<file path="src/rtl/vh_stim_pkg.sv">
// Shared constants, state encoding and LFSR helper for the vloghammer stimulus driver.
// The VH_STIM_CORNER_EN build option (see vh_stim_driver) uses the corner patterns defined here.
package vh_stim_pkg;

  localparam int Y_W    = 90;
  localparam int OPS_W  = 60;
  localparam int LFSR_W = 64;
  localparam int SIG_W  = 32;

  // Operand fields inside the low 60 LFSR bits, LSB first.
  localparam int A0_OFF = 0,  A0_W = 4;
  localparam int A1_OFF = 4,  A1_W = 5;
  localparam int A2_OFF = 9,  A2_W = 6;
  localparam int A3_OFF = 15, A3_W = 4;
  localparam int A4_OFF = 19, A4_W = 5;
  localparam int A5_OFF = 24, A5_W = 6;
  localparam int B0_OFF = 30, B0_W = 4;
  localparam int B1_OFF = 34, B1_W = 5;
  localparam int B2_OFF = 39, B2_W = 6;
  localparam int B3_OFF = 45, B3_W = 4;
  localparam int B4_OFF = 49, B4_W = 5;
  localparam int B5_OFF = 54, B5_W = 6;

  localparam logic [LFSR_W-1:0] LFSR_TAPS = 64'hD800_0000_0000_0000;
  localparam logic [SIG_W-1:0]  MISR_POLY = 32'h04C1_1DB7;
  localparam logic [SIG_W-1:0]  MISR_INIT = 32'hFFFF_FFFF;

  // Fields repeat as a 4/5/6-bit group every 15 bits, so each corner is a 15-bit pattern x4.
  localparam int              NUM_CORNERS = 4;
  localparam logic [OPS_W-1:0] CORNER_ZERO = '0;
  localparam logic [OPS_W-1:0] CORNER_ONES = '1;
  localparam logic [OPS_W-1:0] CORNER_MSB  = {4{15'h4108}};
  localparam logic [OPS_W-1:0] CORNER_LOW  = {4{15'h3EF7}};

  typedef enum logic [1:0] {IDLE, APPLY, SAMPLE, DONE} state_t;

  function automatic logic [LFSR_W-1:0] lfsr_next(input logic [LFSR_W-1:0] l);
    return (l >> 1) ^ (l[0] ? LFSR_TAPS : '0);
  endfunction

  function automatic logic [OPS_W-1:0] corner_pattern(input logic [1:0] idx);
    case (idx)
      2'd0:    return CORNER_ZERO;
      2'd1:    return CORNER_ONES;
      2'd2:    return CORNER_MSB;
      default: return CORNER_LOW;
    endcase
  endfunction

endpackage

</file>
<file path="src/rtl/vh_misr32.sv">
// 32-bit MISR that folds a 90-bit response into a running signature.
// Shared with other regression checkers; clear and reset both restore the init value.
module vh_misr32
  import vh_stim_pkg::*;
(
  input  logic             clk,
  input  logic             reset,
  input  logic             clear,
  input  logic             en,
  input  logic [Y_W-1:0]   y,
  output logic [SIG_W-1:0] sig
);

  logic [SIG_W-1:0] fold;

  assign fold = y[31:0] ^ y[63:32] ^ {6'b0, y[89:64]};

  // NOTE: non-blocking so every register in the design samples pre-edge values.
  always_ff @(posedge clk) begin
    if (reset || clear) sig <= MISR_INIT;
    else if (en)        sig <= {sig[30:0], 1'b0} ^ (sig[31] ? MISR_POLY : '0) ^ fold;
  end

endmodule

</file>
<file path="src/rtl/vh_stim_driver.sv">
// LFSR operand driver and MISR response compactor for one vloghammer expression DUT.
// Define VH_STIM_CORNER_EN to replace the first four vectors of each run with corner patterns.
module vh_stim_driver
  import vh_stim_pkg::*;
#(
  parameter int unsigned        NUM_VECTORS = 256,
  parameter logic [LFSR_W-1:0]  SEED        = 64'h0000_0000_0000_0001
) (
  input  logic             clk,
  input  logic             reset,
  input  logic             start,
  input  logic [Y_W-1:0]   y,
  output logic [A0_W-1:0]  a0,
  output logic [A1_W-1:0]  a1,
  output logic [A2_W-1:0]  a2,
  output logic [A3_W-1:0]  a3,
  output logic [A4_W-1:0]  a4,
  output logic [A5_W-1:0]  a5,
  output logic [B0_W-1:0]  b0,
  output logic [B1_W-1:0]  b1,
  output logic [B2_W-1:0]  b2,
  output logic [B3_W-1:0]  b3,
  output logic [B4_W-1:0]  b4,
  output logic [B5_W-1:0]  b5,
  output logic             busy,
  output logic             done,
  output logic [SIG_W-1:0] sig,
  output logic [15:0]      vec_count
);

  localparam logic [LFSR_W-1:0] SEED_EFF = (SEED == '0) ? 64'd1 : SEED;
  localparam logic [16:0]       LAST_CNT = 17'(NUM_VECTORS);

  state_t            state, state_nx;
  logic [LFSR_W-1:0] lfsr, lfsr_adv, lfsr_step;
  logic [OPS_W-1:0]  ops, start_ops, next_ops;
  logic              launch, last_vec;

  assign launch   = start && (state == IDLE || state == DONE);
  assign last_vec = ({1'b0, vec_count} + 17'd1) == LAST_CNT;
  assign lfsr_adv = lfsr_next(lfsr);

`ifdef VH_STIM_CORNER_EN
  logic in_corner, next_corner;

  // The LFSR stays parked at the seed until the corner vectors are used up.
  assign in_corner   = vec_count < 16'(NUM_CORNERS);
  assign next_corner = ({1'b0, vec_count} + 17'd1) < 17'(NUM_CORNERS);
  assign start_ops   = corner_pattern(2'd0);
  assign lfsr_step   = in_corner ? lfsr : lfsr_adv;
  assign next_ops    = next_corner ? corner_pattern(vec_count[1:0] + 2'd1) : lfsr_step[OPS_W-1:0];
`else
  assign start_ops   = SEED_EFF[OPS_W-1:0];
  assign lfsr_step   = lfsr_adv;
  assign next_ops    = lfsr_adv[OPS_W-1:0];
`endif

  always_ff @(posedge clk) begin
    if (reset) state <= IDLE;
    else       state <= state_nx;
  end

  // NOTE: default assigned first so no path through the case can infer a latch.
  always_comb begin
    state_nx = state;
    unique case (state)
      IDLE, DONE: if (start) state_nx = APPLY;
      APPLY:      state_nx = SAMPLE;
      SAMPLE:     state_nx = last_vec ? DONE : APPLY;
      default:    state_nx = IDLE;
    endcase
  end

  always_ff @(posedge clk) begin
    if (reset) begin
      lfsr      <= SEED_EFF;
      ops       <= '0;
      vec_count <= '0;
    end else if (launch) begin
      lfsr      <= SEED_EFF;
      ops       <= start_ops;
      vec_count <= '0;
    end else if (state == SAMPLE) begin
      lfsr      <= lfsr_step;
      vec_count <= vec_count + 16'd1;
      if (!last_vec) ops <= next_ops;
    end
  end

  vh_misr32 u_misr (
    .clk   (clk),
    .reset (reset),
    .clear (launch),
    .en    (state == SAMPLE),
    .y     (y),
    .sig   (sig)
  );

  assign busy = (state == APPLY) || (state == SAMPLE);
  assign done = (state == DONE);

  assign a0 = ops[A0_OFF +: A0_W];
  assign a1 = ops[A1_OFF +: A1_W];
  assign a2 = ops[A2_OFF +: A2_W];
  assign a3 = ops[A3_OFF +: A3_W];
  assign a4 = ops[A4_OFF +: A4_W];
  assign a5 = ops[A5_OFF +: A5_W];
  assign b0 = ops[B0_OFF +: B0_W];
  assign b1 = ops[B1_OFF +: B1_W];
  assign b2 = ops[B2_OFF +: B2_W];
  assign b3 = ops[B3_OFF +: B3_W];
  assign b4 = ops[B4_OFF +: B4_W];
  assign b5 = ops[B5_OFF +: B5_W];

endmodule

</file>
<file path="config.mk">
export PLATFORM = ihp-sg13g2
export DESIGN_NAME = vh_stim_driver
export DESIGN_NICKNAME = d
export VERILOG_FILES = /design/src/rtl/vh_stim_pkg.sv /design/src/rtl/vh_misr32.sv /design/src/rtl/vh_stim_driver.sv
export SDC_FILE = /design/constraint.sdc
export NUM_CORES = 1
export LEC_CHECK = 0
export ABC_CLOCK_PERIOD_IN_PS = 1400
export BUFFER_PORTS_ARGS = -buffer_cell sg13g2_buf_1
export CAP_MARGIN = 30
export CELL_PAD_IN_SITES_DETAIL_PLACEMENT = 0
export CELL_PAD_IN_SITES_GLOBAL_PLACEMENT = 1
export CORE_MARGIN = 24
export CORE_UTILIZATION = 40
export CTS_CLUSTER_DIAMETER = 100
export DETAILED_ROUTE_END_ITERATION = 8
export GPL_TIMING_DRIVEN = 0
export PLACE_DENSITY = 0.79
export REMOVE_ABC_BUFFERS = 1
export SYNTH_ARGS = -nofsm -noshare
export SYNTH_HDL_FRONTEND = slang
export SYNTH_SLANG_ARGS = --single-unit
</file>
<file path="constraint.sdc">
create_clock -name clk -period 1.4 [get_ports clk]
set_clock_uncertainty 0.1 [all_clocks]
set_input_delay 0.14 -clock clk [delete_from_list [all_inputs] [get_ports clk]]
set_output_delay 0.14 -clock clk [all_outputs]
set_load 0.005 [all_outputs]
</file>
<file path="ihp-sg13g2_excerpts/config.mk">
# Some lines of ihp-sg13g2/config.mk
# The design's config.mk overrides what is set with ?=.
export DONT_USE_CELLS += \
sg13g2_lgcp_1 \
sg13g2_sighold \
sg13g2_slgcp_1 \
sg13g2_dfrbp_2
export MIN_ROUTING_LAYER    ?= Metal2
export MAX_ROUTING_LAYER    ?= Metal5
</file>
<file path="ihp-sg13g2_excerpts/tech.lef">
# Some lines of ihp-sg13g2/lef/sg13g2_tech.lef
LAYER Metal2
  TYPE ROUTING ;
  DIRECTION VERTICAL ;
  PITCH 0.48 ;
  WIDTH 0.20 ;
END Metal2
LAYER Metal3
  TYPE ROUTING ;
  DIRECTION HORIZONTAL ;
  PITCH 0.42 ;
  WIDTH 0.20 ;
END Metal3
LAYER Metal4
  TYPE ROUTING ;
  DIRECTION VERTICAL ;
  PITCH 0.48 ;
  WIDTH 0.20 ;
END Metal4
LAYER Metal5
  TYPE ROUTING ;
  DIRECTION HORIZONTAL ;
  PITCH 0.42 ;
  WIDTH 0.20 ;
END Metal5
# Some lines of ihp-sg13g2/lef/sg13g2_stdcell.lef
SITE CoreSite
  CLASS CORE ;
  SIZE 0.48 BY 3.78 ;
END CoreSite
</file>
<file path="ihp-sg13g2_excerpts/setRC.tcl">
# Some lines of ihp-sg13g2/setRC.tcl
# kohm/um and pF/um, for estimates until the routed wires are extracted.
set_layer_rc -layer Metal2 -resistance 2.53519E-03 -capacitance 1.69121E-04
set_layer_rc -layer Metal3 -resistance 1.54329E-03 -capacitance 1.82832E-04
set_layer_rc -layer Metal4 -resistance 6.31424E-04 -capacitance 1.66454E-04
set_layer_rc -layer Metal5 -resistance 6.84051E-04 -capacitance 8.57431E-05
set_wire_rc -signal -resistance 2.07259E-03 -capacitance 1.73072E-04
set_wire_rc -clock -resistance 2.48603E-03 -capacitance 1.44812E-04
</file>
<file path="ihp-sg13g2_excerpts/cells.lib">
/* Excerpt of the cell library that the flow read, with its values unchanged. Cells: for some kinds
   of gate, the type with the most total area after synthesis of the first run. Some cells of the
   worst setup path after layout of the first run are included. Some of that path's arcs have their
   delay table, in full. The other tables are samples, cut to their first index points. Other cells,
   attributes and tables are omitted. */
/* ihp-sg13g2/lib/sg13g2_stdcell_typ_1p20V_25C.lib */
library (sg13g2_stdcell_typ_1p20V_25C) {
  delay_model : table_lookup;
  capacitive_load_unit (1,pf);
  leakage_power_unit : "1pW";
  time_unit : "1ns";
  voltage_unit : "1V";
  nom_temperature : 25;
  nom_voltage : 1.2;
  operating_conditions (sg13g2_stdcell_typ_1p20V_25C) {
    process : 1;
    temperature : 25;
    voltage : 1.2;
  }
  power_lut_template (POWER_7x7ds1) {
    variable_1 : input_transition_time;
    variable_2 : total_output_net_capacitance;
  }
  lu_table_template (TIMING_DELAY_7x7ds1) {
    variable_1 : input_net_transition;
    variable_2 : total_output_net_capacitance;
  }
  power_lut_template (passive_POWER_7x1ds1) {
    variable_1 : input_transition_time;
  }
  cell (sg13g2_a21oi_2) {
    area : 14.5152;
    pin (Y) {
      direction : "output";
      function : "!((A1*A2)+B1)";
      timing () {
        related_pin : "A1";
        timing_sense : negative_unate;
        timing_type : combinational;
        cell_fall (TIMING_DELAY_7x7ds1) {
          index_1 ("0.0186, 0.0966, 0.174, 0.3294, 0.6408, 1.263, 2.5074");
          index_2 ("0.001, 0.0468, 0.078, 0.1296, 0.216, 0.36, 0.6");
          values ( \
            "0.0360945, 0.133629, 0.197825, 0.303535, 0.480483, 0.774502, 1.26474", \
            "0.0637239, 0.17566, 0.240317, 0.346135, 0.522742, 0.817585, 1.30751", \
            "0.0806653, 0.212489, 0.280869, 0.38807, 0.564745, 0.85905, 1.34941", \
            "0.103948, 0.270867, 0.350547, 0.467041, 0.647822, 0.942339, 1.43191", \
            "0.136403, 0.357858, 0.45845, 0.598073, 0.801582, 1.10925, 1.60085", \
            "0.179835, 0.48178, 0.614215, 0.795996, 1.04603, 1.40259, 1.93011", \
            "0.237309, 0.647697, 0.831107, 1.07427, 1.40553, 1.85557, 2.48591" \
          );
        }
      }
    }
    pin (A1) {
      direction : "input";
      capacitance : 0.00581304;
    }
    pin (A2) {
      direction : "input";
      capacitance : 0.00608028;
    }
    pin (B1) {
      direction : "input";
      capacitance : 0.00564011;
    }
  }
  cell (sg13g2_dfrbpq_1) {
    area : 48.9888;
    cell_leakage_power : 510.516;
    pin (Q) {
      direction : "output";
      function : "IQ";
    }
    pin (CLK) {
      direction : "input";
      capacitance : 0.00276968;
      internal_power () {
        rise_power (passive_POWER_7x1ds1) {
          index_1 ("0.0186, 0.0966");
          values ( \
            "0.0110468, 0.0106605" \
          );
        }
      }
    }
    pin (D) {
      direction : "input";
      capacitance : 0.00141962;
    }
    pin (RESET_B) {
      direction : "input";
      capacitance : 0.00508666;
    }
    ff (IQ,IQN) {
      clear : "RESET_B'";
      clocked_on : "CLK";
      next_state : "D";
    }
  }
  cell (sg13g2_nand2_1) {
    area : 7.2576;
    cell_leakage_power : 81.2456;
    pin (Y) {
      direction : "output";
      function : "!(A*B)";
      internal_power () {
        related_pin : "B";
        rise_power (POWER_7x7ds1) {
          index_1 ("0.0186, 0.0966, 0.174");
          index_2 ("0.001, 0.0234");
          values ( \
            "0.00191815, 0.00206323", \
            "0.00176814, 0.00192937", \
            "0.00188254, 0.00186873" \
          );
        }
      }
    }
    pin (A) {
      direction : "input";
      capacitance : 0.00288593;
    }
    pin (B) {
      direction : "input";
      capacitance : 0.00297812;
    }
  }
  cell (sg13g2_or2_1) {
    area : 9.072;
    pin (X) {
      direction : "output";
      function : "(A+B)";
      timing () {
        related_pin : "A";
        timing_sense : positive_unate;
        timing_type : combinational;
        cell_fall (TIMING_DELAY_7x7ds1) {
          index_1 ("0.0186, 0.0966, 0.174, 0.3294, 0.6408, 1.263, 2.5074");
          index_2 ("0.001, 0.0234, 0.039, 0.0648, 0.108, 0.18, 0.3");
          values ( \
            "0.0927283, 0.157376, 0.193404, 0.251186, 0.347438, 0.507274, 0.773598", \
            "0.122088, 0.187558, 0.223618, 0.281505, 0.377676, 0.537585, 0.803749", \
            "0.142595, 0.209748, 0.246085, 0.304107, 0.400403, 0.56034, 0.826462", \
            "0.172335, 0.242905, 0.279786, 0.338107, 0.434607, 0.594686, 0.861024", \
            "0.213307, 0.291009, 0.328787, 0.387454, 0.484162, 0.64445, 0.910705", \
            "0.26711, 0.357022, 0.396859, 0.456482, 0.553222, 0.713341, 0.979829", \
            "0.336375, 0.446058, 0.490839, 0.553883, 0.653295, 0.813734, 1.08136" \
          );
        }
      }
    }
    pin (A) {
      direction : "input";
      capacitance : 0.00246875;
    }
    pin (B) {
      direction : "input";
      capacitance : 0.00229712;
    }
  }
  cell (sg13g2_xnor2_1) {
    area : 14.5152;
    cell_leakage_power : 194.767;
    pin (Y) {
      direction : "output";
      function : "!(A^B)";
    }
    pin (A) {
      direction : "input";
      capacitance : 0.00562179;
    }
    pin (B) {
      direction : "input";
      capacitance : 0.00508831;
    }
  }
}
</file>
* Word-level counts from Yosys, hierarchy flattened
Index checks and enable logic that the tools add are counted.
Cells by class: $add $sub $neg 2, reductions and logical operators 10, bitwise logic cells 6, equal/unequal tests 6, multiplexer cells 8
Operators by type and width (number):
- $xor 32x32->32 | 3
- $mux 64 | 1
- $xor 63x64->64 | 1
- $xor 32x26->32 | 1
- $mux 27 | 1
- $add 16x1->17 const B | 1
- $eq 17x9->1 const B | 1
- $add 16x1->16 const B | 1
- $pmux 2 s3 | 1
- $eq 2x2->1 const B | 2
- $mux 2 | 2
- $reduce_and 2->1 | 2
- $reduce_or 2->1 | 2
- $logic_or 1x1->1 | 3
- $mux 1 | 3
- $eq 2x1->1 const B | 1
- $logic_not 2->1 | 1
- $ne 2x1->1 const B | 1
- $ne 2x2->1 const B | 1
- $reduce_bool 2->1 | 1
- $logic_and 1x1->1 | 1
- $not 1->1 | 1
Storage, ports and cells: word-level logic and storage cells 38, output and inout bits 110, flip-flop bits (word level) 174

* Depth between registers and ports, before layout
Gate-level depths: netlist of the first run.
depth after elaboration 5, gate-level depth with buffers 9, gate-level depth less buffers 5

* By module
Synthesis of the first run repeated with hierarchy kept, for this count alone.
Second synthesis, totals: cell total of the unflattened synthesis 914, area total of the unflattened synthesis 15910.4 µm²
Modules (own cells, without submodules):
- vh_stim_driver | times used 1, cells an instance 669, area each 11818.9 µm², sequential area each 6956.4 µm²
- vh_misr32 | times used 1, cells an instance 245, area each 4091.5 µm², sequential area each 1567.6 µm²

* Least setup slack after synthesis of the first run
No wires, ideal clock.
path type register to register, start register vec_count[5], end register ops[47], path buffers 3, clock period less this slack 1.400 ns, data required time 1.172 ns, arrival 1.172 ns, cell stages (with the launch flop) 9, setup slack 0.000 ns, cells stage by stage dfrbpq_1 -> nand4_1 -> or4_1 -> a22oi_1 -> buf_8 -> buf_16 -> buf_16 -> nand2_2 -> a21oi_2
Between the ends: word-level cells in the longest chain between the ends 4
RTL lines:
- start, declared | RTL line vh_stim_driver.sv:28 | output logic [15:0] vec_count
- start signal, assigned | RTL line vh_stim_driver.sv:85 | vec_count <= vec_count + 16'd1;
- $add 16x1->17 | RTL line vh_stim_driver.sv:40 | assign last_vec = ({1'b0, vec_count} + 17'd1) == LAST_CNT;
- $eq 17x9->1 | RTL line vh_stim_driver.sv:40
- $not 1->1 (no line)
- $reduce_and 2->1 (no line)
- end signal, assigned | RTL line vh_stim_driver.sv:81 | ops <= start_ops;
- end signal, assigned | RTL line vh_stim_driver.sv:86 | if (!last_vec) ops <= next_ops;
- end, declared | RTL line vh_stim_driver.sv:36 | logic [OPS_W-1:0] ops, start_ops, next_ops;
Every way passes these cells. A chain may end at the register's enable or synchronous reset.

* Final worst setup path of the first run
start register vec_count[9], end register ops[8]
Same word-level chain as after synthesis.

* Cells and area after synthesis of the first run, for the excerpt's cell types
Instances and area:
- dfrbpq_1 | number 174, area of all instances 8524.1 µm²
- nand2_1 | number 231, area of all instances 1676.5 µm²
- xnor2_1 | number 95, area of all instances 1378.9 µm²
- a21oi_2 | number 20, area of all instances 290.3 µm²
- or2_1 | number 1, area of all instances 9.1 µm²
- types not in the excerpt (25) | number 370, area of all instances 3697.7 µm²
- all cells | number 891, area of all instances 15576.5 µm²

* Slew, load and delay along the final worst setup path of the first run
With extracted wires. A load is pins plus wire; the timer also models wire resistance, so a delay can differ from the table's value at that load.
Launch: path type register to register, launch clock arrival 0.3650 ns
Arcs:
- dfrbpq_2 | pins CLK -> Q, transitions rise -> fall, input wire delay 0.0000 ns, input transition 0.0297 ns, fanout 5, load 0.0285 pF, cell delay 0.2094 ns, arrival at the output 0.5744 ns
- buf_8 | pins A -> X, transitions fall -> fall, input wire delay 0.0001 ns, input transition 0.0562 ns, fanout 2, load 0.0105 pF, cell delay 0.0843 ns, arrival at the output 0.6588 ns
- or2_1 | pins A -> X, transitions fall -> fall, input wire delay 0.0001 ns, input transition 0.0209 ns, fanout 1, load 0.0041 pF, cell delay 0.1026 ns, arrival at the output 0.7616 ns
- or4_1 | pins A -> X, transitions fall -> fall, input wire delay 0.0000 ns, input transition 0.0312 ns, fanout 2, load 0.0098 pF, cell delay 0.2249 ns, arrival at the output 0.9865 ns
- a22oi_1 | pins B2 -> Y, transitions fall -> rise, input wire delay 0.0001 ns, input transition 0.0633 ns, fanout 1, load 0.0081 pF, cell delay 0.1082 ns, arrival at the output 1.0948 ns
- buf_2 | pins A -> X, transitions rise -> rise, input wire delay 0.0002 ns, input transition 0.1053 ns, fanout 2, load 0.0319 pF, cell delay 0.1439 ns, arrival at the output 1.2388 ns
- buf_8 | pins A -> X, transitions rise -> rise, input wire delay 0.0009 ns, input transition 0.0756 ns, fanout 4, load 0.0432 pF, cell delay 0.0999 ns, arrival at the output 1.3397 ns
- buf_16 | pins A -> X, transitions rise -> rise, input wire delay 0.0004 ns, input transition 0.0358 ns, fanout 2, load 0.0318 pF, cell delay 0.0702 ns, arrival at the output 1.4102 ns
- buf_16 | pins A -> X, transitions rise -> rise, input wire delay 0.0011 ns, input transition 0.0224 ns, fanout 3, load 0.0299 pF, cell delay 0.0635 ns, arrival at the output 1.4748 ns
- buf_1 | pins A -> X, transitions rise -> rise, input wire delay 0.0001 ns, input transition 0.0214 ns, fanout 1, load 0.0091 pF, cell delay 0.0747 ns, arrival at the output 1.5496 ns
- buf_8 | pins A -> X, transitions rise -> rise, input wire delay 0.0000 ns, input transition 0.0457 ns, fanout 2, load 0.0120 pF, cell delay 0.0733 ns, arrival at the output 1.6230 ns
- nand2b_1 | pins A_N -> Y, transitions rise -> rise, input wire delay 0.0002 ns, input transition 0.0208 ns, fanout 1, load 0.0075 pF, cell delay 0.0720 ns, arrival at the output 1.6951 ns
- a21oi_2 | pins A1 -> Y, transitions rise -> fall, input wire delay 0.0001 ns, input transition 0.0486 ns, fanout 1, load 0.0030 pF, cell delay 0.0512 ns, arrival at the output 1.7464 ns
At the end point: arrival 1.7464 ns, data required time 1.5666 ns, setup slack -0.1799 ns

==> impl.org, run 1 <==
** Place
- Post-DP HPWL :: 25300 um
- Number of placed cells counting well taps :: 1295
- Final weighted congestion of routability-driven global placement :: 0.595
- Number of buffers inserted by port buffering :: 202

** STA
- Pins Over Slew Limit :: 0
- The max-fanout violation count was 1.
- Transition at the pin with the smallest max-transition slack :: 0.189 ns
- Slew HR :: 92.5%
- Setup total negative slack on the finished layout was measured at -5.93 ns.
- Final worst-path cycle share :: 113%
- Crit path time final :: 1.58 ns
- Setup violations remaining at the end of the flow were counted as 59.
- After layout, the worst setup slack is -0.180 ns.
- Setup repair after global routing missed its margin :: true
- Hold Fails Final Rpt :: 0
- For this run, the top clock speed supported by timing is 633 MHz.

** Global routing
- Entering global routing, the biggest net connects 17 pins.
- The first global-routing pass estimated 52300 um of wire.
- Global routing consumed, over all layers together, 7.39% of the routing resources.
- The initial antenna violation count was 0.
- Number of global-route vias before repair :: 7702
- Summed over all layers, the global routing overflow is 0.

** Clock network
- TritonCTS clock tree :: built
- The H-tree was split into 5 levels.
- TritonCTS Sinks :: 174
- Inserted Clock Buffers :: 49
- The clock passes through at most 3 buffers.
- Root Buffer :: buf_8
- Worst-skew pair later-pin latency :: 0.38 ns
- After clock tree synthesis, the clock-pin slew on the worst setup and hold paths is 0.03 ns.

** Synth
- Cells after synthesis :: 891
- After synthesis, the largest family of logic cells by area is simple AND/OR/NAND/NOR gates.
- Synthesis inferred 174 register bits.
- Dividing the synthesized area by the synthesized cell count gives 17.5 sq um.
- The synthesized netlist devotes 11.4% of its cell area to XOR and XNOR gates.
- Summing the areas of all and, or, nand and nor instances in the mapped netlist gives 20.7% of the synthesized area.
- Compound-Gate Fraction of Synth Area :: 8.41%
- Post-synthesis cell type count :: 30
- Sequential cells were found to cover 54.7% of the synthesized design area.
- Portion of netlist area occupied by mux cells :: 0%
- Synth Warn # :: 1
- Area of the mapped netlist :: 15600 sq um

** Critical path
- WP buf/inv :: 7
- Critical path data arrival time :: 1.75 ns
- Crit-path cells :: buf_8 > or2_1 > or4_1 > a22oi_1 > buf_2 > buf_8 > buf_16 > buf_16 > buf_1 > buf_8 > nand2b_1 > a21oi_2
- Cell at the slowest stage of the critical path :: or4_1
- Family with the most delay on the worst path :: buffers and inverters
- Crit Path Class :: reg -> reg
- Worst path most repeated cell :: buf_8
- For the worst setup path, the data required time is 1.57 ns.
- Along the worst path, the maximum fanout reaches 5.
- The worst setup path is launched from a flip-flop.
- Critical path capture point type :: flip-flop
- Worst stage delay on the critical path :: 0.22 ns
- The worst register-to-register path has a setup slack of -0.18 ns.

** Cells and area
- Of the cells placed in the final design, the portion with a size suffix greater than 1 is 15.0%.
- Area added between synthesis and finish :: 42.4%
- The number of antenna diodes in the final layout is 0.
- Count of placed standard cells in the final layout, fillers left out :: 1454
- The final layout contains 1535 nets.

** Drt
- Avg WL per Cell :: 23.8 um
- Dividing the detail-routed via count by the number of cells gives 4.97.
- Via count of the routed design :: 7232
- The pre-antenna-repair detailed-routing pass consisted of 4 iterations.
- The detailed router finished its first iteration with 321 violations.
- Post-route DRC :: 0
- Routed Wire Length :: 34700 um
- Once detail routing completed, the nets flagged for antenna violations numbered 0.

** Power
- Share of total power in sequential cells :: 52.5%
- Proportion of power drawn by the clock network :: 40.0%
- Max rail drop VDD :: 12.8 mV
- Switching Share :: 16.7%
- The analysis attributes to net switching a power of 2.13 mW.
- Combinational cell fraction of total power :: 7.5%
- Summed over all cells, the static leakage comes to 1140 nW.
- Int Pwr :: 10.6 mW
- Total power density per cell area :: 575 nW/um^2
- Design Power :: 12.7 mW

** Worst hold path
- Path type of the worst min-delay path :: in -> reg

** Floorplanning
- The die is 245 um wide.
- The floorplan step defined a die boundary enclosing 60200 sq um.
- Overall die height :: 245 um
- Initial Utilization :: 41.0%
- Core Area :: 38000 sq um
- Pin placement for this block handled 203 I/O pins.
- For this floorplan the total number of well-tap instances is 0.
- Count of standard-cell rows :: 51

** Outcome
- Run status :: finished, violations left
- Violations in the final reports :: fanout limit, setup timing

** Job
- Max-cap violations :: 0
==> worst paths after layout <==
check                             startpoint       endpoint  cells after the start
worst max-delay path            vec_count[9]         ops[8]                     12
worst min-delay path                   y[66]  u_misr.sig[2]                      5
worst max register to register  vec_count[9]         ops[8]                     12
worst min register to register       ops[15]        ops[15]                      2
==> Yosys cell counts <==
master,instances,share of area (%)
nand2_1,231,11
dfrbpq_1,174,55
a21oi_1,104,6.1
xnor2_1,95,8.9
nand2b_1,60,3.5
buf_1,41,1.9
nand3_1,36,2.1
nor2_1,32,1.5
xor2_1,27,2.5
a21oi_2,20,1.9
nand2_2,20,1.4
buf_8,10,1.5
nand4_1,6,0.42
buf_2,5,0.29
inv_1,4,0.14
nor3_1,4,0.23
buf_16,3,0.87
o21ai_1,3,0.17
a22oi_1,2,0.14
and2_1,2,0.12
and4_1,2,0.19
nor2b_1,2,0.12
a21o_1,1,0.082
a221oi_1,1,0.093
nor3_2,1,0.10
nor4_1,1,0.070
or2_1,1,0.058
or3_1,1,0.082
or4_1,1,0.093
tiehi,1,0.047
==> timing repair <==
item                                   CTS  global route
endpoints found under the hold margin   11            15
pin swaps                               19            33
setup endpoints to repair              173           121
hold buffers                            18            31
setup buffers                           74            20
gates resized for setup                124            88
==> layout by cell type (no fill, tap or decap) <==
cell / instances
xor2_1: 27
nor3_1: 4
nand3_1: 36
buf_2: 28
and2_2: 1
nor2_2: 7
buf_1: 263
inv_1: 18
or3_1: 1
nand2b_1: 60
a22oi_1: 2
buf_4: 11
a221oi_1: 1
dlygate4sd3_1: 49
xnor2_1: 95
nor2b_2: 1
a21oi_2: 35
nor2_1: 25
and4_1: 2
o21ai_1: 3
a21oi_1: 89
nand2_1: 217
tiehi: 174
buf_8: 53
nor3_2: 1
buf_16: 31
and2_1: 1
nand2_2: 34
a21o_2: 1
dfrbpq_1: 160
or2_1: 1
dfrbpq_2: 14
or4_1: 1
nor2b_1: 1
nor4_2: 1
nand4_1: 6
==> worst min-delay path: cells and delay by family <==
family,cells,cell delay [ns]
XOR/XNOR,2,0.13
buffers and inverters,1,0.06
AND/OR/NAND/NOR,2,0.11
==> routing by layer <==
| layer | part of all wire [%] | wire length [um] | up-vias | GRT usage [%] |
|---|---|---|---|---|
| Metal1 | - | - | 3948 | - |
| Metal2 | 51 | 17800 | 3212 | 17.0 |
| Metal3 | 47 | 16400 | 66 | 12.9 |
| Metal4 | 1.3 | 444 | 6 | 0.0569 |
| Metal5 | 0.020 | 7 | - | 0 |
==> area by class of cell <==
type                    count  area (sq um)
clock buffers              49          1500
clock inverters            14          76.2
fillers                  2018         15900
inverters                   4          21.8
multi-input cells         653          6480
flip-flops and latches    174          8550
tie cells                 174          1260
repair buffers            386          4270
==> through the flow <==
stage / util (%) / setup WS (ns) / cell area, sq um / hold WS, ns
finish: 58.3 / -0.180 / 22200 / 0.0149
global route: 58.3 / -0.186 / 22200 / 0.00207
CTS: 55.2 / -0.106 / 21000 / 0.000244
detailed placement: 47.9 / -0.850 / 18200 / 0.182
global placement: 46.2 / -8.08 / 17600 / 0.180
floorplan: - / -4.03 / 16100 / 0.0959
==> flip-flops by register name, indices dropped and copies added, names as in the netlist <==
register,flops
vec_count,16
state,2
lfsr,64
u_misr.sig,32
ops,60
==> power groups by stage <==
stage | clock network, mW | registers, mW | logic [mW]
after floorplan | 0 | 6.74 | 0.439
after global placement | 0 | 6.74 | 0.678
after detailed placement | 0 | 6.74 | 0.635
after CTS | 5.15 | 6.68 | 0.784
after global routing | 5.42 | 6.68 | 1.05
final | 5.10 | 6.69 | 0.959
==> cells by family after synthesis <==
group                  after synthesis
flip-flops                         174
buffers and inverters               63
XOR/XNOR                           122
AO/OA/AOI/OAI                      131
other                                1
AND/OR/NAND/NOR                    400
No activity file was read; power rests on OpenSTA's default activity.
==> inputs of run 2 (changes only) <==
- ABC_CLOCK_PERIOD_IN_PS: 1400 -> 1900
- BUFFER_PORTS_ARGS: -buffer_cell sg13g2_buf_1 -> default
- CORE_UTILIZATION: 40 -> 53
- DONT_BUFFER_PORTS: default -> 1
- PLACE_DENSITY: 0.79 -> 0.87
- clock period: 1.4 -> 1.9 ns (I/O delays scaled with it)
==> impl.org, run 2 (synthesis results as in run 1) <==
** Outcome
- Run status: finished, violations left (unchanged).
- Violations in the final reports :: fanout limit (was fanout limit, setup timing)

** Clock network
- Reg clk slew, reported paths :: 0.03 ns (about the same)
- The TritonCTS sink count is 174 (unchanged).
- The latest clock arrival within the worst-skew pair is 0.37 ns (was 0.38 ns).
- TritonCTS clock tree :: built (unchanged)
- The clock root buffer master is buf_8 (unchanged).
- The number of buffers created by CTS is 49 (unchanged).
- Buffer levels on the longest clock path :: 3 (unchanged)
- The number of H-tree levels is 5 (unchanged).

** Worst hold path
- Path type of the worst min-delay path :: in -> reg (unchanged)

** Global routing
- The overall fraction of global-route tracks in use is 8.68% (was 7.39%).
- First-pass GRT wire length :: 48200 um (was 52300 um)
- Number of global-route vias before repair :: 6790 (was 7702)
- The initial antenna violation count came to 0 (unchanged).
- Maximum number of pins on one net before global-route repair :: 17 (unchanged)
- The global route total overflow came to 0 (unchanged).

** STA
- Fmax :: 565 MHz (was 633 MHz)
- Setup slack after layout :: 0.131 ns (was -0.180 ns)
- The max-slew violation count is 0 (unchanged).
- The max-fanout violation count came to 1 (unchanged).
- Hold Fails Final Rpt :: 0 (unchanged)
- The normalized max-slew margin is 87.0% (was 92.5%).
- The slew at the pin with the worst max-slew slack was 0.326 ns (was 0.189 ns).
- Final worst-path cycle share :: 93.1% (was 113%)
- Crit path time final :: 1.77 ns (was 1.58 ns)
- Final-report setup violation count :: 0 (was 59)
- Setup repair after global routing missed its margin: false (was true).

** Drt
- Routed Wire Length :: 31900 um (was 34700 um)
- The detailed-route via count is 6459 (was 7232).
- Metal4 routed wirelength :: 559 um (was 444 um)
- The first-pass iteration count of the detailed router is 5 (was 4).
- Post-route antenna net violation count :: 0 (unchanged)
- The ratio of routed vias to standard cells came to 5.33 (was 4.97).
- Routed wire length on Metal3 :: 14900 um (was 16400 um)
- The wire length per cell came to 26.3 um (was 23.8 um).
- The Metal2 routed wirelength after detailed routing was 16300 um (was 17800 um).
- The first-iteration detailed-routing DRC count was 276 (was 321).
- The number of DRC violations after detailed routing is 0 (unchanged).

** Job
- Max-cap violations :: 0 (unchanged)

** Critical path
- Crit path max fanout :: 8 (was 5)
- The critical path arrival came to 1.91 ns (was 1.75 ns).
- The endpoint class of the critical path is a flip-flop (unchanged).
- The launching element type of the critical path is a flip-flop (unchanged).
- Crit Path Class :: reg -> reg (unchanged)
- Req. time, crit path :: 2.05 ns (was 1.57 ns)

** Cells and area
- The count of inserted antenna diode cells was 0 (unchanged).
- Most common library cell in the layout ignoring fill and taps :: nand2_1 (was buf_1)
- The largest register by flop count was lfsr (unchanged).
- Area added between synthesis and finish :: 24.0% (was 42.4%)
- Highest-count cells in the layout ignoring fill and taps: nand2_1, tiehi, dfrbpq_1, a21oi_1, xnor2_1 (was buf_1, nand2_1, tiehi, dfrbpq_1, xnor2_1).
- Filler cell count in the final layout :: 1295 (was 2018)
- The number of flip-flops in the largest register came to 64 (unchanged).
- Number of nets at the end of the flow :: 1293 (was 1535)
- Largest registers in the final layout: lfsr: 64 flops, ops: 60 flops, u_misr.sig: 32 flops (unchanged).
- The share of final-layout standard cells stronger than drive strength 1 is 9.74% (was 15.0%).

** Floorplanning
- The number of top-level pins was 203 (unchanged).
- The initial core utilization is 54.7% (was 41.0%).
- The die extent in y is 219 um (was 245 um).
- The well-tap cell count was 0 (unchanged).
- Count of standard-cell rows :: 44 (was 51)
- The core area is 28500 sq um (was 38000 sq um).
- The die area is 48200 sq um (was 60200 sq um).
- Chip width :: 219 um (was 245 um)

** Power
- Design Power :: 9.17 mW (was 12.7 mW)
- Total power density per cell area :: 475 nW/um^2 (was 575 nW/um^2)
- The leakage power is 707 nW (was 1140 nW).
- The maximum vdd drop came to 8.11 mV (was 12.8 mV).

** Place
- DP Worst Slack :: -0.257 ns (was -0.850 ns)
- The placer's final routability congestion estimate was 0.627 (was 0.595).
- Number of buffers inserted by port buffering :: 0 (was 202)
- Post-DP HPWL :: 23300 um (was 25300 um)
-- run 2: critical path, cell delays in order (launching register included) --
cell and delay (ns):
dfrbpq_1 0.23, nand4_1 0.21, or4_1 0.28, a22oi_1 0.13
buf_4 0.16, buf_1 0.13, buf_4 0.14, buf_4 0.12
nand2b_1 0.09, a21oi_1 0.07
-- run 2: power by group --
part           switching [mW]  internal (mW)
clock                    1.18           2.52
sequential             0.0264           4.91
combinational           0.272          0.271
-- run 2: metal layers --
layer	GRT usage [%]	share of wire, %	up-vias
Metal5	0	0.053	-
Metal4	0	1.8	2
Metal3	14.7	47	92
Metal2	20.6	51	2898
Metal1	-	-	3467
-- run 2: per-stage QoR --
step                      instances  setup TNS (ns)  util (%)  hold WS (ns)  cell area (sq um)
after CTS                      1208       -0.000199      67.5      0.000663              19200
after global placement         1005         -760.68      56.6         0.152              16100
after detailed placement       1093          -11.48      58.8         0.151              16800
after global routing           1212               0      67.8       0.00191              19300
after floorplan                1005         -358.95         -         0.146              16100
final                          1212               0      67.8        0.0133              19300
-- run 2: area by class of cell --
type / count / area, sq um / area share (%)
flip-flops and latches: 174 / 8530 / 44.1
multi-input cells: 653 / 6310 / 32.7
repair buffers: 144 / 1610 / 8.36
clock buffers: 49 / 1500 / 7.79
tie cells: 174 / 1260 / 6.54
clock inverters: 14 / 76.2 / 0.394
inverters: 4 / 21.8 / 0.113
-- run 2: worst paths after layout --
path | start | end | slack [ns] | depth (start not counted)
min reg2reg | lfsr[33] | lfsr[32] | 0.19 | 2
max | vec_count[6] | ops[4] | 0.13 | 9
min | y[29] | u_misr.sig[29] | 0.01 | 4
max reg2reg | vec_count[6] | ops[4] | 0.13 | 9
-- run 2: what timing repair did --
item                                    in CTS  in global routing
gates cloned                                 0                  0
pin swaps                                    0                  3
endpoints found under the setup margin     103                133
resized for setup                           18                 17
endpoints found under the hold margin       26                  1
setup buffers                                0                  3
hold buffers                                52                  1
==> inputs of run 3 (changes only) <==
- CORE_ASPECT_RATIO: default -> 2
- CORE_UTILIZATION: 53 -> 50
- PLACE_DENSITY: 0.87 -> 0.82
- RECOVER_POWER: default -> 25
==> impl.org, run 3 (synthesis results as in run 1) <==
** Cells and area
- The number of flip-flops in the largest register is 64 (unchanged).
- The final cell utilization of the core is 63.9% (was 67.8%).
- The most common cell after layout, fill and taps aside is nand2_1 (unchanged).
- Highest-count cells in the layout ignoring fill and taps :: nand2_1, tiehi, dfrbpq_1, a21oi_1, xnor2_1 (unchanged)
- Antenna Diode Count :: 0 (unchanged)
- Largest registers in the final layout: lfsr: 64 flops, ops: 60 flops, u_misr.sig: 32 flops (unchanged).
- The layout overhead on the synthesized area came to 25.7% (was 24.0%).
- Number of nets at the end of the flow :: 1314 (was 1293)
- The share of final-layout standard cells stronger than drive strength 1 came to 9.81% (was 9.74%).
- The non-filler instance count after layout came to 1233 (was 1212).
- Filler cell count in the final layout :: 1506 (was 1295)
- Post-route standard cell area excluding fillers :: 19600 sq um (was 19300 sq um)
- Register with the most flip-flops :: lfsr (unchanged)

** STA
- Setup repair after global routing missed its margin :: false (unchanged)
- Hold Fails Final Rpt :: 0 (unchanged)
- The total setup violations reported at the end of the flow came to 0 (unchanged).
- Crit path time final :: 1.77 ns (about the same)
- The timing-limited maximum frequency is 566 MHz (was 565 MHz).
- Max-fanout violation count :: 1 (unchanged)
- Slew HR :: 86.6% (was 87.0%)
- The slew at the pin with the worst max-slew slack was 0.337 ns (was 0.326 ns).
- Pins Over Slew Limit :: 0 (unchanged)
- Setup slack after layout :: 0.132 ns (was 0.131 ns)
- The share of the cycle needed by the critical path after routing came to 93.0% (was 93.1%).

** Floorplanning
- Count of standard-cell rows :: 65 (was 44)
- The die area came to 51400 sq um (was 48200 sq um).
- The core area is 30700 sq um (was 28500 sq um).
- Chip width :: 173 um (was 219 um)
- The well-tap cell count was 0 (unchanged).
- Number of top-level pins :: 203 (unchanged)
- The die extent in y is 298 um (was 219 um).
- Initial Utilization :: 50.8% (was 54.7%)

** Critical path
- Origin of the critical flop-to-flop path :: state[0] (was vec_count[6])
- Crit-path cells: nand2b_2 > buf_1 > buf_2 > buf_4 > and2_1 > a21o_2 > buf_1 > buf_1 > buf_1 > a21oi_1 (was nand4_1 > or4_1 > a22oi_1 > buf_4 > buf_1 > buf_4 > buf_4 > nand2b_1 > a21oi_1).
- The launching element type of the critical path was a flip-flop (unchanged).
- The worst setup path category is reg -> reg (unchanged).
- Critical path capture point type :: flip-flop (unchanged)
- Worst path most repeated cell :: buf_1 (was buf_4)
- The critical path required time came to 2.04 ns (was 2.05 ns).
- Worst stage delay on the critical path :: 0.24 ns (was 0.28 ns)
- Internal reg-to-reg setup slack :: 0.13 ns (about the same)
- R2R cell count :: 10 (was 9)
- The critical path arrival came to 1.91 ns (about the same).
- Terminus of the critical flop-to-flop path :: lfsr[9] (was ops[4])
- Cell at the slowest stage of the critical path :: dfrbpq_1 (was or4_1)
- Crit path max fanout :: 8 (unchanged)

** Global routing
- Number of global-route vias before repair :: 6895 (was 6790)
- The global route total overflow came to 0 (unchanged).
- Number of antenna violations at the first check in global routing :: 0 (unchanged)
- The pin count of the biggest net entering global routing came to 17 (unchanged).
- The overall fraction of global-route tracks in use is 8.26% (was 8.68%).
- First-pass GRT wire length :: 49000 um (was 48200 um)

** Power
- Total power density per cell area :: 470 nW/um^2 (was 475 nW/um^2)
- Cell leakage power :: 818 nW (was 707 nW)
- Max rail drop VDD :: 8.44 mV (was 8.11 mV)

** Worst hold path
- The kind of path behind the tightest hold check is in -> reg (unchanged).
- The worst hold endpoint is u_misr.sig[31] (was u_misr.sig[29]).
- The worst hold path startpoint is y[63] (was y[29]).
- Number of cells on the worst hold path :: 4 (unchanged)

** Place
- DP Worst Slack :: -0.451 ns (was -0.257 ns)
- Post-DP HPWL :: 22800 um (was 23300 um)
- Number of placed cells counting well taps :: 1097 (was 1093)
- Final weighted congestion of routability-driven global placement :: 0.606 (was 0.627)
- Number of buffers inserted by port buffering :: 0 (unchanged)
- Placed inst area :: 16800 sq um (about the same)

** Clock network
- TritonCTS Sinks :: 174 (unchanged)
- The latest clock arrival within the worst-skew pair was 0.38 ns (was 0.37 ns).
- The clock root buffer master is buf_8 (unchanged).
- The clock-pin slew of the registers on the worst-case setup and hold paths was 0.03 ns (about the same).
- The number of buffers between clock root and the deepest sink came to 3 (unchanged).
- TritonCTS clock tree :: built (unchanged)
- Inserted Clock Buffers :: 49 (unchanged)
- The number of H-tree levels is 5 (unchanged).

** Drt
- The detailed-route via count came to 6440 (was 6459).
- The total wire length after detailed routing was 31500 um (was 31900 um).
- The wire length per cell is 25.6 um (was 26.3 um).
- The routed length on Metal4 came to 521 um (was 559 um).
- The total length of routed Metal3 wires came to 14600 um (was 14900 um).
- Iteration count of the initial detailed-routing pass :: 4 (was 5)
- The first-iteration detailed-routing DRC count is 301 (was 276).
- The Metal2 routed wirelength after detailed routing was 16400 um (was 16300 um).
- The ratio of routed vias to standard cells was 5.22 (was 5.33).
- Post-route DRC :: 0 (unchanged)
- The post-detailed-route count of antenna-violating nets was 0 (unchanged).

** Job
- The max capacitance violation total was 0 (unchanged).

** Outcome
- Violations in the final reports: fanout limit (unchanged).
- Run status: finished, violations left (unchanged).
-- run 3: worst max-delay path: cells and delay by family, from the launching register on --
kind                   cells  cell delay, ns
and+or+nand+nor            2            0.26
buffers and inverters      6            0.83
AOI/OAI and AO/OA          2            0.20
DFF                        1            0.24
-- run 3: through the flow --
stage          TNS (ns)  hold WS (ns)  power, mW
2_1_floorplan   -358.95         0.146       5.29
3_3_place_gp    -773.16         0.151       5.40
3_5_place_dp     -31.79         0.151       5.37
4_1_cts               0     0.0000233       9.23
5_1_grt               0        0.0111       9.48
6_report              0        0.0144       9.21
-- run 3: report_power, final --
group          switching [mW]  total, mW  internal [mW]
Combinational           0.277      0.573          0.296
Clock                    1.19       3.71           2.52
Sequential             0.0255       4.93           4.91
-- run 3: metal layers --
| layer | track usage (%) | share of wire [%] | up-vias |
|---|---|---|---|
| Metal4 | 0.145 | 1.7 | 0 |
| Metal3 | 13.3 | 46 | 76 |
| Metal1 | - | - | 3525 |
| Metal2 | 20.3 | 52 | 2839 |
| Metal5 | 0 | 0 | - |
-- run 3: layout make-up --
class	count	area, sq um	area share, %
multi-input cells	653	6320	32.3
inverters	4	21.8	0.111
clock inverters	14	76.2	0.389
clock buffers	49	1500	7.68
repair buffers	165	1870	9.54
flip-flops and latches	174	8530	43.6
tie cells	174	1260	6.45
-- run 3: timing repair --
action	in CTS	in global routing
pin swaps	4	4
cloned	0	0
gates resized for setup	12	20
endpoints found under the hold margin	34	0
setup buffers	6	2
hold buffers	68	0
endpoints found under the setup margin	143	84
-- run 3: worst max path at each step --
stage | from | to | slack (ns) | cells after the start
3_3_place_gp | state[1] | ops[5] | -7.29 | 4
4_1_cts | state[0] | vec_count[12] | 0.02 | 11
6_report | state[0] | lfsr[9] | 0.13 | 10
3_5_place_dp | state[0] | vec_count[12] | -0.45 | 12
5_1_grt | state[0] | lfsr[18] | 0.001 | 10
2_1_floorplan | state[1] | ops[59] | -3.53 | 4
